File: src/rtl/mac_result_fifo.sv
// First-word-fall-through result buffer behind the multiply-add unit.
// Upstream cannot be stalled, so a push into a full FIFO is dropped and recorded.
module mac_result_fifo #(
   parameter int unsigned DW    = 32,
   parameter int unsigned DEPTH = 4,
   parameter int unsigned CW    = 8
) (
   input  logic                       clk,
   input  logic                       rst_,
   input  logic                       valido,
   input  logic [DW-1:0]              data_out,
   output logic                       out_valid,
   output logic [DW-1:0]              out_data,
   input  logic                       out_ready,
   output logic [$clog2(DEPTH):0]     count,
   output logic                       full,
   output logic                       empty,
   output logic                       overflow,
   output logic [CW-1:0]              drop_cnt,
   input  logic                       clr_ovf
);

   localparam int unsigned AW   = $clog2(DEPTH);
   localparam int unsigned CNTW = AW + 1;

   logic [DW-1:0]   mem_q [DEPTH];
   logic [DW-1:0]   mem_d [DEPTH];
   logic [AW-1:0]   wr_ptr_q, wr_ptr_d;
   logic [AW-1:0]   rd_ptr_q, rd_ptr_d;
   logic [CNTW-1:0] count_q, count_d;
   logic            overflow_q, overflow_d;
   logic [CW-1:0]   drop_cnt_q, drop_cnt_d;

   logic push, pop, drop;

   // Status and head presentation come straight from registered state.
   assign count     = count_q;
   assign full      = (count_q == CNTW'(DEPTH));
   assign empty     = (count_q == CNTW'(0));
   assign out_valid = !empty;
   assign out_data  = empty ? '0 : mem_q[rd_ptr_q];
   assign overflow  = overflow_q;
   assign drop_cnt  = drop_cnt_q;

   always_comb begin
      pop        = out_valid && out_ready;
      push       = valido && (!full || pop);
      drop       = valido && full && !pop;
      mem_d      = mem_q;
      wr_ptr_d   = wr_ptr_q;
      rd_ptr_d   = rd_ptr_q;
      count_d    = count_q;
      overflow_d = overflow_q;
      drop_cnt_d = drop_cnt_q;

      if (push) begin
         mem_d[wr_ptr_q] = data_out;
         wr_ptr_d        = wr_ptr_q + AW'(1);
      end
      if (pop) begin
         rd_ptr_d = rd_ptr_q + AW'(1);
      end
      if (push && !pop) begin
         count_d = count_q + CNTW'(1);
      end else if (pop && !push) begin
         count_d = count_q - CNTW'(1);
      end

      // A drop in the same cycle as a clear restarts the record at one.
      if (clr_ovf) begin
         overflow_d = drop;
         drop_cnt_d = drop ? CW'(1) : CW'(0);
      end else if (drop) begin
         overflow_d = 1'b1;
         if (drop_cnt_q != {CW{1'b1}}) begin
            drop_cnt_d = drop_cnt_q + CW'(1);
         end
      end
   end

   always_ff @(posedge clk) begin
      if (!rst_) begin
         wr_ptr_q   <= '0;
         rd_ptr_q   <= '0;
         count_q    <= '0;
         overflow_q <= 1'b0;
         drop_cnt_q <= '0;
      end else begin
         wr_ptr_q   <= wr_ptr_d;
         rd_ptr_q   <= rd_ptr_d;
         count_q    <= count_d;
         overflow_q <= overflow_d;
         drop_cnt_q <= drop_cnt_d;
      end
   end

   // Storage needs no reset: entries are only visible while counted.
   always_ff @(posedge clk) begin
      mem_q <= mem_d;
   end

endmodule

File: config.mk
export PLATFORM = ihp-sg13g2
export DESIGN_NAME = mac_result_fifo
export DESIGN_NICKNAME = d
export VERILOG_FILES = /design/src/rtl/mac_result_fifo.sv
export SDC_FILE = /design/constraint.sdc
export NUM_CORES = 1
export LEC_CHECK = 0
export BUFFER_PORTS_ARGS = -buffer_cell sg13g2_buf_4
export CAP_MARGIN = 20
export CELL_PAD_IN_SITES_DETAIL_PLACEMENT = 0
export CELL_PAD_IN_SITES_GLOBAL_PLACEMENT = 1
export CORE_MARGIN = 20
export CORE_UTILIZATION = 40
export DETAILED_ROUTE_END_ITERATION = 10
export GPL_ROUTABILITY_DRIVEN = 1
export PLACE_DENSITY = 0.72
export SETUP_SLACK_MARGIN = 0.3
export SLEW_MARGIN = 15
export SYNTH_ARGS = -nofsm -noshare
export SYNTH_HDL_FRONTEND = slang
export SYNTH_SLANG_ARGS = --single-unit
export TNS_END_PERCENT = 1
File: constraint.sdc
create_clock -name clk -period 1.3 [get_ports clk]
set_clock_uncertainty 0.1 [all_clocks]
set_input_delay 0.065 -clock clk [delete_from_list [all_inputs] [get_ports clk]]
set_output_delay 0.065 -clock clk [all_outputs]
set_load 0.02 [all_outputs]
==> metrics.txt, run 1 <==
# TYPE chip_impl_metric gauge
chip_impl_metric{name="syn2layout_area_growth",unit="%"} 46.4
chip_impl_metric{name="power_frac_comb",unit=""} 0.128
chip_impl_metric{name="grt_max_degree",unit=""} 17
chip_impl_metric{name="setup_ws",unit="ns"} -0.0886
chip_impl_metric{name="hold_violations",unit=""} 7
chip_impl_metric{name="netSwitchingPower",unit="uW"} 2610
chip_impl_metric{name="drt_pre_antenna_iters",unit=""} 4
chip_impl_metric{name="fillcell_total",unit=""} 1429
chip_impl_metric{name="post_route_cells_drive_above_1_share",unit=""} 0.252
chip_impl_metric{name="die_width",unit="um"} 215
chip_impl_metric{name="clk_pin_slew",unit="ns"} 0.03
chip_impl_metric{name="power.sequential.fraction",unit=""} 0.525
chip_impl_metric{name="start_util",unit=""} 0.412
chip_impl_metric{name="worst_max_slew_margin_expressed_relative_to_the_limit",unit=""} 0.877
chip_impl_metric{name="ys.warnings.count",unit=""} 1
chip_impl_metric{name="grt_overflow",unit=""} 0
chip_impl_metric{name="ys_types",unit=""} 32
chip_impl_metric{name="post_cts_hold_buffer_count",unit=""} 35
chip_impl_metric{name="first_global_vias",unit=""} 4936
chip_impl_metric{name="fanout_violations",unit=""} 1
chip_impl_metric{name="min_period",unit="ns"} 1.39
chip_impl_info{name="min-delay-path-class",value="in -> reg"} 1
chip_impl_info{name="cts_root_buf",value="sg13g2_buf_8"} 1
chip_impl_metric{name="final_min_period_over_clock_period",unit=""} 1.07
chip_impl_metric{name="post_synth.cell_area_avg",unit="sq um"} 26.7
chip_impl_metric{name="reg2reg_slack",unit="ns"} -0.09
chip_impl_metric{name="power.leakage",unit="uW"} 0.916
chip_impl_metric{name="post-route-util",unit=""} 0.603
chip_impl_metric{name="final_nets",unit=""} 842
chip_impl_metric{name="clock_tree.htree_level_count",unit=""} 5
chip_impl_info{name="ys.flop_type",value="sg13g2_dfrbpq_1"} 1
chip_impl_metric{name="worst_slew_pin_slew",unit="ns"} 0.308
chip_impl_info{name="cts_tree",value="done"} 1
chip_impl_metric{name="mappedNetlistArea",unit="sq mm"} 0.0122
chip_impl_info{name="timing.critical_path.slowest_stage_cell",value="sg13g2_nor3_2"} 1
chip_impl_metric{name="worst-endpoint-required",unit="ns"} 1.45
chip_impl_metric{name="i_o_pins",unit=""} 84
chip_impl_metric{name="fp.dieArea",unit="sq mm"} 0.0462
chip_impl_metric{name="insertedDiodeCount",unit=""} 0
chip_impl_metric{name="synthCells",unit=""} 459
chip_impl_metric{name="dp_hpwl",unit="um"} 16100
chip_impl_info{name="critical_path.top_delay_family",value="simple AND/OR/NAND/NOR gates"} 1
chip_impl_metric{name="vdd.ir_drop.worst",unit="V"} 0.0136
chip_impl_metric{name="place_inst",unit=""} 705
chip_impl_metric{name="globalplace.congestion",unit=""} 0.517
chip_impl_metric{name="global_route_total_usage_across_every_layer",unit=""} 0.0660
chip_impl_metric{name="bufs_on_longest_clock_path",unit=""} 3
chip_impl_metric{name="worst_hold_slack",unit="ns"} -0.106
chip_impl_metric{name="max_cap_violations",unit=""} 0
chip_impl_metric{name="drtAntennaViolNets",unit=""} 0
chip_impl_metric{name="worst-endpoint-arrival",unit="ns"} 1.54
chip_impl_metric{name="p_int",unit="uW"} 12600
chip_impl_info{name="timing_worst_setup_path_type",value="reg -> reg"} 1
chip_impl_metric{name="number_of_remaining_drc_errors",unit=""} 0
chip_impl_metric{name="pwr-share-clk",unit=""} 0.347
chip_impl_metric{name="taps",unit=""} 0
chip_impl_metric{name="numCtsBuffers",unit=""} 49
chip_impl_metric{name="coreArea",unit="sq mm"} 0.0297
chip_impl_metric{name="yosys_reg_bits",unit=""} 144
chip_impl_metric{name="floorplan.rows",unit=""} 45
chip_impl_info{name="failing_checks",value="hold timing, fanout limit, setup timing"} 1
chip_impl_metric{name="grt_antenna_before_repair",unit=""} 0
chip_impl_info{name="path_cells",value="buf_1 > nand2b_2 > o21ai_1 > nor3_2 > buf_8 > buf_16 > mux2_2"} 1
chip_impl_info{name="worst_setup_path_end_kind",value="flip-flop"} 1
chip_impl_metric{name="clock.fmax",unit="MHz"} 720
chip_impl_metric{name="die_height",unit="um"} 215
chip_impl_metric{name="setup_tns",unit="ns"} -3.18
chip_impl_metric{name="power.density_cell_area",unit="mW/mm^2"} 848
chip_impl_info{name="rsz0062_at_grt",value="true"} 1
chip_impl_metric{name="critical_path.n_buffers_inverters",unit=""} 3
chip_impl_metric{name="drt-wirelength-per-cell",unit="um"} 27.5
chip_impl_info{name="run_status",value="complete, but fails checks"} 1
chip_impl_metric{name="cts_sinks",unit=""} 144
chip_impl_metric{name="yosysSeqAreaShare",unit=""} 0.576
chip_impl_metric{name="drt-vias-per-instance",unit=""} 5.45
chip_impl_metric{name="overall_routed_net_length",unit="um"} 22600
chip_impl_metric{name="setup-violations-final",unit=""} 72
chip_impl_metric{name="wire_length_of_the_first_global_routing_pass",unit="um"} 34200
chip_impl_metric{name="critical_path.max_fanout",unit=""} 6
chip_impl_metric{name="drt_iter0_drc",unit=""} 103
chip_impl_metric{name="pins_over_their_slew_limit",unit=""} 0
chip_impl_info{name="cp_startpoint_kind",value="flip-flop"} 1
chip_impl_metric{name="worstSkewPairLatency",unit="ns"} 0.37
chip_impl_metric{name="num_vias",unit=""} 4464
chip_impl_metric{name="power_switching_share",unit=""} 0.172
chip_impl_metric{name="cp_slowest_stage_delay",unit="ns"} 0.23
chip_impl_metric{name="stdcell_count",unit=""} 819
chip_impl_metric{name="port_buffers",unit=""} 83
==> repair_timing <==
| item | in CTS | in global routing |
|---|---|---|
| endpoints found under the setup margin | 181 | 180 |
| gates resized for setup | 59 | 18 |
| setup buffers | 12 | 2 |
| gates cloned | 0 | 0 |
| hold endpoints to repair | 144 | 8 |
| pin swaps | 17 | 17 |
==> area by class of cell <==
class / count / area [sq um] / share of cell area
Sequential cell: 144 / 7060 / 0.394
Inverter: 7 / 39.9 / 0.00223
Timing Repair Buffer: 183 / 3450 / 0.192
Clock buffer: 49 / 1500 / 0.0839
Multi-Input combinational cell: 276 / 4750 / 0.265
Clock inverter: 16 / 87.1 / 0.00486
Tie cell: 144 / 1050 / 0.0583
==> placed cells by master, fill, tap and decap left out, types with 2 or more instances in the layout <==
master	n
sg13g2_tiehi	144
sg13g2_dfrbpq_1	139
sg13g2_mux2_1	125
sg13g2_buf_4	80
sg13g2_buf_8	58
sg13g2_buf_16	37
sg13g2_dlygate4sd3_1	35
sg13g2_mux4_1	32
sg13g2_and2_1	32
sg13g2_inv_1	22
sg13g2_buf_1	15
sg13g2_nor2_1	12
sg13g2_a21oi_1	9
sg13g2_o21ai_1	7
sg13g2_buf_2	7
sg13g2_nor3_2	6
sg13g2_nand3_1	6
sg13g2_nor3_1	5
sg13g2_dfrbpq_2	5
sg13g2_mux2_2	4
sg13g2_xor2_1	4
sg13g2_nand2_1	4
sg13g2_nand4_1	4
sg13g2_and4_1	4
sg13g2_and3_1	4
sg13g2_and2_2	3
sg13g2_or2_1	2
sg13g2_or3_1	2
sg13g2_nand2b_1	2
sg13g2_nand3b_1	2
sg13g2_nor4_2	2
==> worst reg2reg max path: stages (launching register included) <==
cell and delay [ns]:
sg13g2_dfrbpq_2 0.19, sg13g2_buf_1 0.08, sg13g2_nand2b_2 0.11, sg13g2_o21ai_1 0.16, sg13g2_nor3_2 0.23, sg13g2_buf_8 0.16, sg13g2_buf_16 0.08, sg13g2_mux2_2 0.17
==> cell families after synthesis <==
group           after synthesis  share of synthesized area
simple gates                 94                     0.0757
compound gates               17                     0.0129
xor+xnor                      4                    0.00474
buf+inv                      38                     0.0390
other cells                   1                   0.000593
flops                       144                      0.576
mux                         161                      0.291
==> per-stage QoR <==
| step | total power (uW) | setup slack (ns) | area, sq um |
|---|---|---|---|
| 2_1_floorplan | 9110 | -0.0232 | 13300 |
| 3_3_place_gp | 9680 | 0.0583 | 14800 |
| 3_5_place_dp | 9740 | 0.0254 | 14800 |
| 4_1_cts | 15300 | -0.0856 | 17700 |
| 5_1_grt | 15800 | -0.139 | 17900 |
| 6_report | 15200 | -0.0886 | 17900 |
==> cell usage after synthesis (2+ instances only) <==
library cell,instances,area [sq um]
sg13g2_nand2_1,5,36.3
sg13g2_nand3_1,6,54.4
sg13g2_mux2_2,4,79.8
sg13g2_buf_8,9,212
sg13g2_inv_1,7,38.1
sg13g2_a21oi_1,9,81.6
sg13g2_nor3_2,4,65.3
sg13g2_buf_1,11,79.8
sg13g2_and4_1,4,58.1
sg13g2_nor2_1,13,94.3
sg13g2_nor3_1,7,63.5
sg13g2_and3_1,4,50.8
sg13g2_buf_4,2,29.0
sg13g2_nand3b_1,2,25.4
sg13g2_xor2_1,4,58.1
sg13g2_or2_1,2,18.1
sg13g2_nand4_1,4,43.5
sg13g2_mux4_1,32,1220
sg13g2_buf_2,8,72.6
sg13g2_dfrbpq_1,144,7050
sg13g2_o21ai_1,7,63.5
sg13g2_and2_1,35,318
sg13g2_mux2_1,125,2270
sg13g2_or3_1,2,25.4
sg13g2_nand2b_1,2,18.1
==> power by group through the flow <==
stage	Clock (uW)	Combinational (uW)	Sequential, uW
2_1_floorplan	0	1260	7860
3_3_place_gp	0	1690	7990
3_5_place_dp	0	1710	8030
4_1_cts	5360	1930	7990
5_1_grt	5580	2100	8080
6_report	5280	1950	7980
==> state kept, by name, indices dropped and copies added, names as in the netlist <==
register	cells
rd_ptr_q	2
mem_q	128
overflow	1
drop_cnt	8
count	3
wr_ptr_q	2
==> path summary, 6_finish.rpt <==
path              startpoint           to  depth (start not counted)
hold / removal        valido  wr_ptr_q[1]                          4
setup reg to reg    count[0]   mem_q[127]                          7
hold reg to reg     overflow     overflow                          2
setup / recovery    count[0]   mem_q[127]                          7
==> metal layers <==
layer,vias to the layer above,track usage,part of all wire,wire length (um)
Metal2,2032,0.154,0.53,11900
Metal3,38,0.114,0.46,10500
Metal4,0,0,0.0059,133
Metal5,-,0,0,0
Metal1,2394,-,-,-
Power figures use the tool's default switching activity.
==> inputs of run 2 (changes only) <==
- CORE_UTILIZATION: 40 -> 45
- PLACE_DENSITY: 0.72 -> 0.8
- SKIP_LAST_GASP: not set -> 1
==> metrics.txt, run 2 (synthesized netlist as in run 1, its figures left out) <==
# TYPE chip_impl_metric gauge
chip_impl_metric{name="grt_overflow",unit=""} 0
chip_impl_metric{name="globalplace.congestion",unit=""} 0.521
chip_impl_metric{name="dr_wl_metal4",unit="um"} 106
chip_impl_info{name="critical_path.top_delay_family",value="buffers and inverters"} 1
chip_impl_metric{name="worst-endpoint-required",unit="ns"} 1.13
chip_impl_metric{name="grt_max_degree",unit=""} 17
chip_impl_metric{name="taps",unit=""} 0
chip_impl_metric{name="min_period",unit="ns"} 1.35
chip_impl_metric{name="clock_tree.htree_level_count",unit=""} 5
chip_impl_info{name="failing_checks",value="hold timing, fanout limit, setup timing"} 1
chip_impl_metric{name="floorplan.rows",unit=""} 42
chip_impl_metric{name="metal2_length",unit="um"} 11600
chip_impl_metric{name="post_cts_hold_buffer_count",unit=""} 35
chip_impl_metric{name="p_int",unit="uW"} 12500
chip_impl_metric{name="critical_path.n_buffers_inverters",unit=""} 3
chip_impl_metric{name="drtAntennaViolNets",unit=""} 0
chip_impl_metric{name="bufs_on_longest_clock_path",unit=""} 3
chip_impl_metric{name="worstSkewPairLatency",unit="ns"} 0.37
chip_impl_metric{name="fp.dieArea",unit="sq mm"} 0.0420
chip_impl_info{name="cp_startpoint_kind",value="flip-flop"} 1
chip_impl_metric{name="power.density_cell_area",unit="mW/mm^2"} 879
chip_impl_info{name="reg2reg_to",value="drop_cnt[5]"} 1
chip_impl_metric{name="clock.fmax",unit="MHz"} 742
chip_impl_metric{name="cts_sinks",unit=""} 144
chip_impl_metric{name="clk_pin_slew",unit="ns"} 0.03
chip_impl_metric{name="rr_worst_depth",unit=""} 4
chip_impl_metric{name="worst-endpoint-arrival",unit="ns"} 1.18
chip_impl_metric{name="final_nets",unit=""} 836
chip_impl_metric{name="worst_max_slew_margin_expressed_relative_to_the_limit",unit=""} 0.865
chip_impl_metric{name="netSwitchingPower",unit="uW"} 2600
chip_impl_metric{name="die_height",unit="um"} 205
chip_impl_metric{name="critical_path.max_fanout",unit=""} 2
chip_impl_metric{name="first_global_vias",unit=""} 4955
chip_impl_metric{name="wire_length_of_the_first_global_routing_pass",unit="um"} 34500
chip_impl_metric{name="syn2layout_area_growth",unit="%"} 40.2
chip_impl_metric{name="worst_hold_slack",unit="ns"} -0.0770
chip_impl_metric{name="start_util",unit=""} 0.469
chip_impl_metric{name="die_width",unit="um"} 205
chip_impl_metric{name="number_of_remaining_drc_errors",unit=""} 0
chip_impl_metric{name="fillcell_total",unit=""} 1163
chip_impl_metric{name="insertedDiodeCount",unit=""} 0
chip_impl_metric{name="drt_pre_antenna_iters",unit=""} 4
chip_impl_metric{name="stdcell_count",unit=""} 813
chip_impl_metric{name="pwr-share-clk",unit=""} 0.350
chip_impl_metric{name="hold_violations",unit=""} 6
chip_impl_metric{name="overall_routed_net_length",unit="um"} 22000
chip_impl_metric{name="cp_slowest_stage_delay",unit="ns"} 0.24
chip_impl_metric{name="place_inst",unit=""} 707
chip_impl_info{name="largest_register_by_flop_count",value="mem_q"} 1
chip_impl_metric{name="grt_antenna_before_repair",unit=""} 0
chip_impl_info{name="timing_worst_setup_path_type",value="reg -> out"} 1
chip_impl_info{name="min-delay-path-class",value="in -> reg"} 1
chip_impl_info{name="rsz0062_at_grt",value="true"} 1
chip_impl_metric{name="power_switching_share",unit=""} 0.172
chip_impl_metric{name="i_o_pins",unit=""} 84
chip_impl_metric{name="vdd.ir_drop.worst",unit="V"} 0.0127
chip_impl_info{name="timing.critical_path.slowest_stage_cell",value="sg13g2_mux4_1"} 1
chip_impl_metric{name="num_vias",unit=""} 4345
chip_impl_metric{name="setup-violations-final",unit=""} 31
chip_impl_metric{name="drt_iter0_drc",unit=""} 97
chip_impl_info{name="mostFrequentLayoutCell",value="sg13g2_tiehi"} 1
chip_impl_info{name="cts_tree",value="done"} 1
chip_impl_metric{name="dp_hpwl",unit="um"} 16200
chip_impl_metric{name="largest_register_ff_count",unit=""} 128
chip_impl_metric{name="drt-wirelength-per-cell",unit="um"} 27.0
chip_impl_metric{name="power.sequential.fraction",unit=""} 0.529
chip_impl_info{name="critical_path.reg2reg.startpoint",value="drop_cnt[2]"} 1
chip_impl_info{name="worst_setup_path_end_kind",value="primary output"} 1
chip_impl_metric{name="power_frac_comb",unit=""} 0.121
chip_impl_info{name="cts_root_buf",value="sg13g2_buf_8"} 1
chip_impl_metric{name="numCtsBuffers",unit=""} 49
chip_impl_metric{name="final_min_period_over_clock_period",unit=""} 1.04
chip_impl_info{name="run_status",value="complete, but fails checks"} 1
chip_impl_metric{name="coreArea",unit="sq mm"} 0.0261
chip_impl_metric{name="power.leakage",unit="uW"} 0.723
chip_impl_metric{name="hold_path_depth",unit=""} 5
chip_impl_metric{name="metal3WireLength",unit="um"} 10300
chip_impl_info{name="min_from",value="valido"} 1
chip_impl_metric{name="pins_over_their_slew_limit",unit=""} 0
chip_impl_metric{name="drt-vias-per-instance",unit=""} 5.34
chip_impl_metric{name="port_buffers",unit=""} 83
chip_impl_metric{name="post_route_cells_drive_above_1_share",unit=""} 0.229
chip_impl_info{name="path_cells",value="buf_8 > buf_2 > mux4_1 > and2_1 > buf_4"} 1
chip_impl_metric{name="setup_ws",unit="ns"} -0.0474
chip_impl_metric{name="worst_slew_pin_slew",unit="ns"} 0.339
chip_impl_metric{name="max_cap_violations",unit=""} 0
chip_impl_info{name="commonest_cells_after_routing_fill_and_taps_aside",value="sg13g2_tiehi (144), sg13g2_dfrbpq_1 (141), sg13g2_mux2_1 (125), sg13g2_buf_4 (90), sg13g2_buf_8 (51)"} 1
chip_impl_info{name="hold_path_end",value="overflow"} 1
chip_impl_metric{name="global_route_total_usage_across_every_layer",unit=""} 0.0715
chip_impl_metric{name="fanout_violations",unit=""} 1
chip_impl_metric{name="reg2reg_slack",unit="ns"} 0.03
==> run 2: timing repair <==
item	CTS	global route
setup buffers	6	0
pin swaps	3	2
endpoints found under the hold margin	144	6
gates resized for setup	27	1
endpoints found under the setup margin	184	184
==> run 2: per-layer routing <==
metal,vias to the layer above,part of all wire,track usage
Metal1,2378,-,-
Metal2,1941,0.53,0.171
Metal3,24,0.47,0.121
Metal4,2,0.0048,0
Metal5,-,0.000091,0
==> run 2: stage by stage <==
step	worst slack [ns]	area, sq um	utilization	setup TNS (ns)	total power, uW
after global routing	-0.114	17200	0.657	-3.17	15600
after global placement	0.0662	14700	0.563	0	9640
after floorplan	-0.0232	13300	-	-0.880	9110
after CTS	-0.0621	17200	0.656	-1.55	15200
final	-0.0474	17200	0.657	-0.757	15100
after detailed placement	0.0406	14700	0.563	0	9730
==> run 2: power groups by stage <==
stage | Combinational (uW) | Clock, uW | Sequential, uW
2_1_floorplan | 1260 | 0 | 7860
3_3_place_gp | 1650 | 0 | 7990
3_5_place_dp | 1680 | 0 | 8040
4_1_cts | 1840 | 5330 | 8000
5_1_grt | 1970 | 5550 | 8080
6_report | 1830 | 5280 | 7980
==> run 2: final cells by class <==
| class | count | area [sq um] | share of cell area |
|---|---|---|---|
| tie cells | 144 | 1050 | 0.0609 |
| flip-flops and latches | 144 | 7060 | 0.411 |
| multi-input cells | 276 | 4720 | 0.275 |
| clock buffers | 49 | 1500 | 0.0876 |
| inverters | 7 | 39.9 | 0.00232 |
| clock inverters | 16 | 87.1 | 0.00507 |
| repair buffers | 177 | 2720 | 0.158 |
==> run 2: worst register-to-register path: stages (launching register included) <==
cell,delay [ns]
sg13g2_dfrbpq_1,0.22
sg13g2_nand4_1,0.20
sg13g2_nor4_2,0.31
sg13g2_a21oi_1,0.16
sg13g2_nor3_1,0.13
==> run 2: worst max path at each step <==
| stage | start | endpoint | slack [ns] | cells after the start |
|---|---|---|---|---|
| floorplan | count[0] | mem_q[100] | -0.02 | 6 |
| global placement | rd_ptr_q[0] | out_data[6] | 0.07 | 4 |
| detailed placement | count[0] | out_data[12] | 0.04 | 7 |
| CTS | rd_ptr_q[0] | out_data[8] | -0.06 | 5 |
| global route | rd_ptr_q[0] | out_data[8] | -0.11 | 5 |
| finish | rd_ptr_q[0] | out_data[17] | -0.05 | 5 |
==> inputs of run 3 (changes only) <==
- CELL_PAD_IN_SITES_DETAIL_PLACEMENT: 0 -> 1
- CELL_PAD_IN_SITES_GLOBAL_PLACEMENT: 1 -> 2
- CORE_UTILIZATION: 45 -> 39
- PLACE_DENSITY: 0.8 -> 0.79
==> metrics.txt, run 3 (synthesized netlist as in run 1, its figures left out) <==
# TYPE chip_impl_metric gauge
chip_impl_metric{name="p_int",unit="uW"} 12500
chip_impl_info{name="run_status",value="complete, but fails checks"} 1
chip_impl_info{name="mostFrequentLayoutCell",value="sg13g2_tiehi"} 1
chip_impl_metric{name="start_util",unit=""} 0.399
chip_impl_metric{name="netSwitchingPower",unit="uW"} 2640
chip_impl_metric{name="insertedDiodeCount",unit=""} 0
chip_impl_info{name="worst_setup_path_end_kind",value="primary output"} 1
chip_impl_info{name="min_from",value="valido"} 1
chip_impl_metric{name="wp_depth",unit=""} 5
chip_impl_info{name="failing_checks",value="hold timing, fanout limit, setup timing"} 1
chip_impl_metric{name="vdd.ir_drop.worst",unit="V"} 0.0132
chip_impl_metric{name="place_inst",unit=""} 708
chip_impl_metric{name="critical_path.max_fanout",unit=""} 8
chip_impl_metric{name="bufs_on_longest_clock_path",unit=""} 3
chip_impl_metric{name="final_min_period_over_clock_period",unit=""} 1.04
chip_impl_metric{name="cts_sinks",unit=""} 144
chip_impl_metric{name="first_global_vias",unit=""} 5195
chip_impl_metric{name="pwr-share-clk",unit=""} 0.349
chip_impl_metric{name="grt_max_degree",unit=""} 17
chip_impl_metric{name="numCtsBuffers",unit=""} 49
chip_impl_metric{name="fanout_violations",unit=""} 1
chip_impl_metric{name="clock.fmax",unit="MHz"} 741
chip_impl_metric{name="floorplan.rows",unit=""} 46
chip_impl_info{name="cts_root_buf",value="sg13g2_buf_8"} 1
chip_impl_metric{name="worst_max_slew_margin_expressed_relative_to_the_limit",unit=""} 0.878
chip_impl_metric{name="coreArea",unit="sq mm"} 0.0307
chip_impl_metric{name="pins_over_their_slew_limit",unit=""} 0
chip_impl_metric{name="fp.dieArea",unit="sq mm"} 0.0472
chip_impl_metric{name="final_design_area_no_fill",unit="sq mm"} 0.0173
chip_impl_metric{name="post_cts_hold_buffer_count",unit=""} 35
chip_impl_metric{name="post_placement_cell_area",unit="sq mm"} 0.0148
chip_impl_metric{name="die_height",unit="um"} 217
chip_impl_metric{name="power_switching_share",unit=""} 0.174
chip_impl_metric{name="power.leakage",unit="uW"} 0.934
chip_impl_metric{name="total_power",unit="uW"} 15100
chip_impl_metric{name="clk_pin_slew",unit="ns"} 0.03
chip_impl_info{name="cts_tree",value="done"} 1
chip_impl_metric{name="rr_worst_depth",unit=""} 6
chip_impl_metric{name="critical_path.n_buffers_inverters",unit=""} 3
chip_impl_metric{name="globalplace.congestion",unit=""} 0.542
chip_impl_metric{name="post-route-util",unit=""} 0.563
chip_impl_info{name="commonest_cells_after_routing_fill_and_taps_aside",value="sg13g2_tiehi (144), sg13g2_dfrbpq_1 (139), sg13g2_mux2_1 (125), sg13g2_buf_4 (88), sg13g2_buf_8 (49)"} 1
chip_impl_metric{name="die_width",unit="um"} 217
chip_impl_metric{name="port_buffers",unit=""} 83
chip_impl_metric{name="grt_antenna_before_repair",unit=""} 0
chip_impl_metric{name="i_o_pins",unit=""} 84
chip_impl_metric{name="cp_slowest_stage_delay",unit="ns"} 0.24
chip_impl_metric{name="clock_tree.htree_level_count",unit=""} 5
chip_impl_metric{name="worst_hold_slack",unit="ns"} -0.0652
chip_impl_metric{name="power.sequential.fraction",unit=""} 0.528
chip_impl_metric{name="hold_violations",unit=""} 8
chip_impl_info{name="cp_startpoint_kind",value="flip-flop"} 1
chip_impl_metric{name="worst-endpoint-arrival",unit="ns"} 1.18
chip_impl_info{name="critical_path.top_delay_family",value="buffers and inverters"} 1
chip_impl_metric{name="setup_ws",unit="ns"} -0.0497
chip_impl_metric{name="num_vias",unit=""} 4398
chip_impl_metric{name="setup-violations-final",unit=""} 35
chip_impl_metric{name="grt_overflow",unit=""} 0
chip_impl_metric{name="drtAntennaViolNets",unit=""} 0
chip_impl_metric{name="worst_slew_pin_slew",unit="ns"} 0.307
chip_impl_metric{name="number_of_remaining_drc_errors",unit=""} 0
chip_impl_info{name="largest_register_by_flop_count",value="mem_q"} 1
chip_impl_info{name="path_cells",value="buf_8 > buf_16 > mux4_1 > and2_1 > buf_4"} 1
chip_impl_info{name="timing.critical_path.slowest_stage_cell",value="sg13g2_mux4_1"} 1
chip_impl_info{name="rsz0062_at_grt",value="true"} 1
chip_impl_metric{name="multi_input_comb_area",unit="sq mm"} 0.00472
chip_impl_metric{name="taps",unit=""} 0
chip_impl_metric{name="post_route_cells_drive_above_1_share",unit=""} 0.238
chip_impl_metric{name="drt_iter0_drc",unit=""} 110
chip_impl_metric{name="drt-vias-per-instance",unit=""} 5.40
chip_impl_metric{name="largest_register_ff_count",unit=""} 128
chip_impl_metric{name="fillcell_total",unit=""} 1751
chip_impl_metric{name="power_frac_comb",unit=""} 0.123
chip_impl_info{name="timing.critical_path.from",value="rd_ptr_q[0]"} 1
chip_impl_metric{name="power.density_cell_area",unit="mW/mm^2"} 875
chip_impl_metric{name="drt-wirelength-per-cell",unit="um"} 28.8
chip_impl_info{name="critical_path.reg2reg.startpoint",value="count[0]"} 1
chip_impl_metric{name="regArea",unit="sq mm"} 0.00706
chip_impl_metric{name="stdcell_count",unit=""} 814
chip_impl_metric{name="worst-endpoint-required",unit="ns"} 1.13
chip_impl_metric{name="syn2layout_area_growth",unit="%"} 41.2
chip_impl_metric{name="dp_hpwl",unit="um"} 17100
chip_impl_metric{name="min_period",unit="ns"} 1.35
chip_impl_metric{name="setup_tns",unit="ns"} -0.879
chip_impl_metric{name="overall_routed_net_length",unit="um"} 23400
chip_impl_metric{name="hold_path_depth",unit=""} 5
chip_impl_metric{name="wire_length_of_the_first_global_routing_pass",unit="um"} 36700
chip_impl_metric{name="max_cap_violations",unit=""} 0
chip_impl_metric{name="worstSkewPairLatency",unit="ns"} 0.37
chip_impl_metric{name="drt_pre_antenna_iters",unit=""} 4
chip_impl_metric{name="final_nets",unit=""} 837
chip_impl_info{name="timing_worst_setup_path_type",value="reg -> out"} 1
chip_impl_metric{name="global_route_total_usage_across_every_layer",unit=""} 0.0679
chip_impl_info{name="min-delay-path-class",value="in -> reg"} 1
-- run 3: cell types whose count changed in the layout (fill, tap and decap cells not counted) --
cell	delta
sg13g2_buf_2	+5
sg13g2_buf_1	-4
sg13g2_buf_16	+4
sg13g2_buf_4	-2
sg13g2_buf_8	-2
sg13g2_dfrbpq_1	-2
sg13g2_dfrbpq_2	+2
sg13g2_and2_1	-1
sg13g2_and2_2	+1
-- run 3: power by group through the flow --
stage | registers, uW | clock network (uW) | logic [uW]
4_1_cts | 8000 | 5360 | 1890
2_1_floorplan | 7860 | 0 | 1260
3_3_place_gp | 7990 | 0 | 1670
6_report | 7990 | 5280 | 1870
3_5_place_dp | 8040 | 0 | 1720
5_1_grt | 8090 | 5560 | 2030
-- run 3: path summary, 6_finish.rpt --
kind                                      to  slack, ns
worst min register to register      overflow       0.21
worst max register to register     mem_q[16]      -0.01
worst min-delay path                overflow      -0.07
worst max-delay path            out_data[11]      -0.05
-- run 3: tightest hold or removal path: cells and delay by family --
kind | cells | cell delay [ns]
AO/OA/AOI/OAI | 1 | 0.05
buffers and inverters | 1 | 0.07
AND/OR/NAND/NOR | 3 | 0.19
-- run 3: layout make-up --
class,count,area share
clock buffers,49,0.0869
clock inverters,16,0.00503
inverters,7,0.00231
multi-input cells,276,0.273
flip-flops and latches,144,0.408
tie cells,144,0.0604
repair buffers,178,0.164
-- run 3: routing by layer --
layer   part of all wire  global-route usage  vias to the layer above  routed length [um]
Metal1                 -                   -                     2369                   -
Metal3              0.45               0.114                       22               10700
Metal2              0.54               0.163                     2005               12700
Metal4            0.0034                   0                        2                  79
Metal5           0.00021                   0                        -                   5
-- run 3: per-stage QoR --
stage	hold slack (ns)	worst slack, ns
global route	-0.0638	-0.142
detailed placement	0.143	0.00875
CTS	-0.0832	-0.0798
finish	-0.0652	-0.0497
floorplan	0.0500	-0.0232
global placement	0.142	0.0499
-- run 3: timing repair --
action                     in CTS  in global routing
setup buffers                   6                  0
pin swaps                       3                  0
resized for setup              46                  0
setup endpoints to repair     181                184
hold endpoints to repair      144                  8
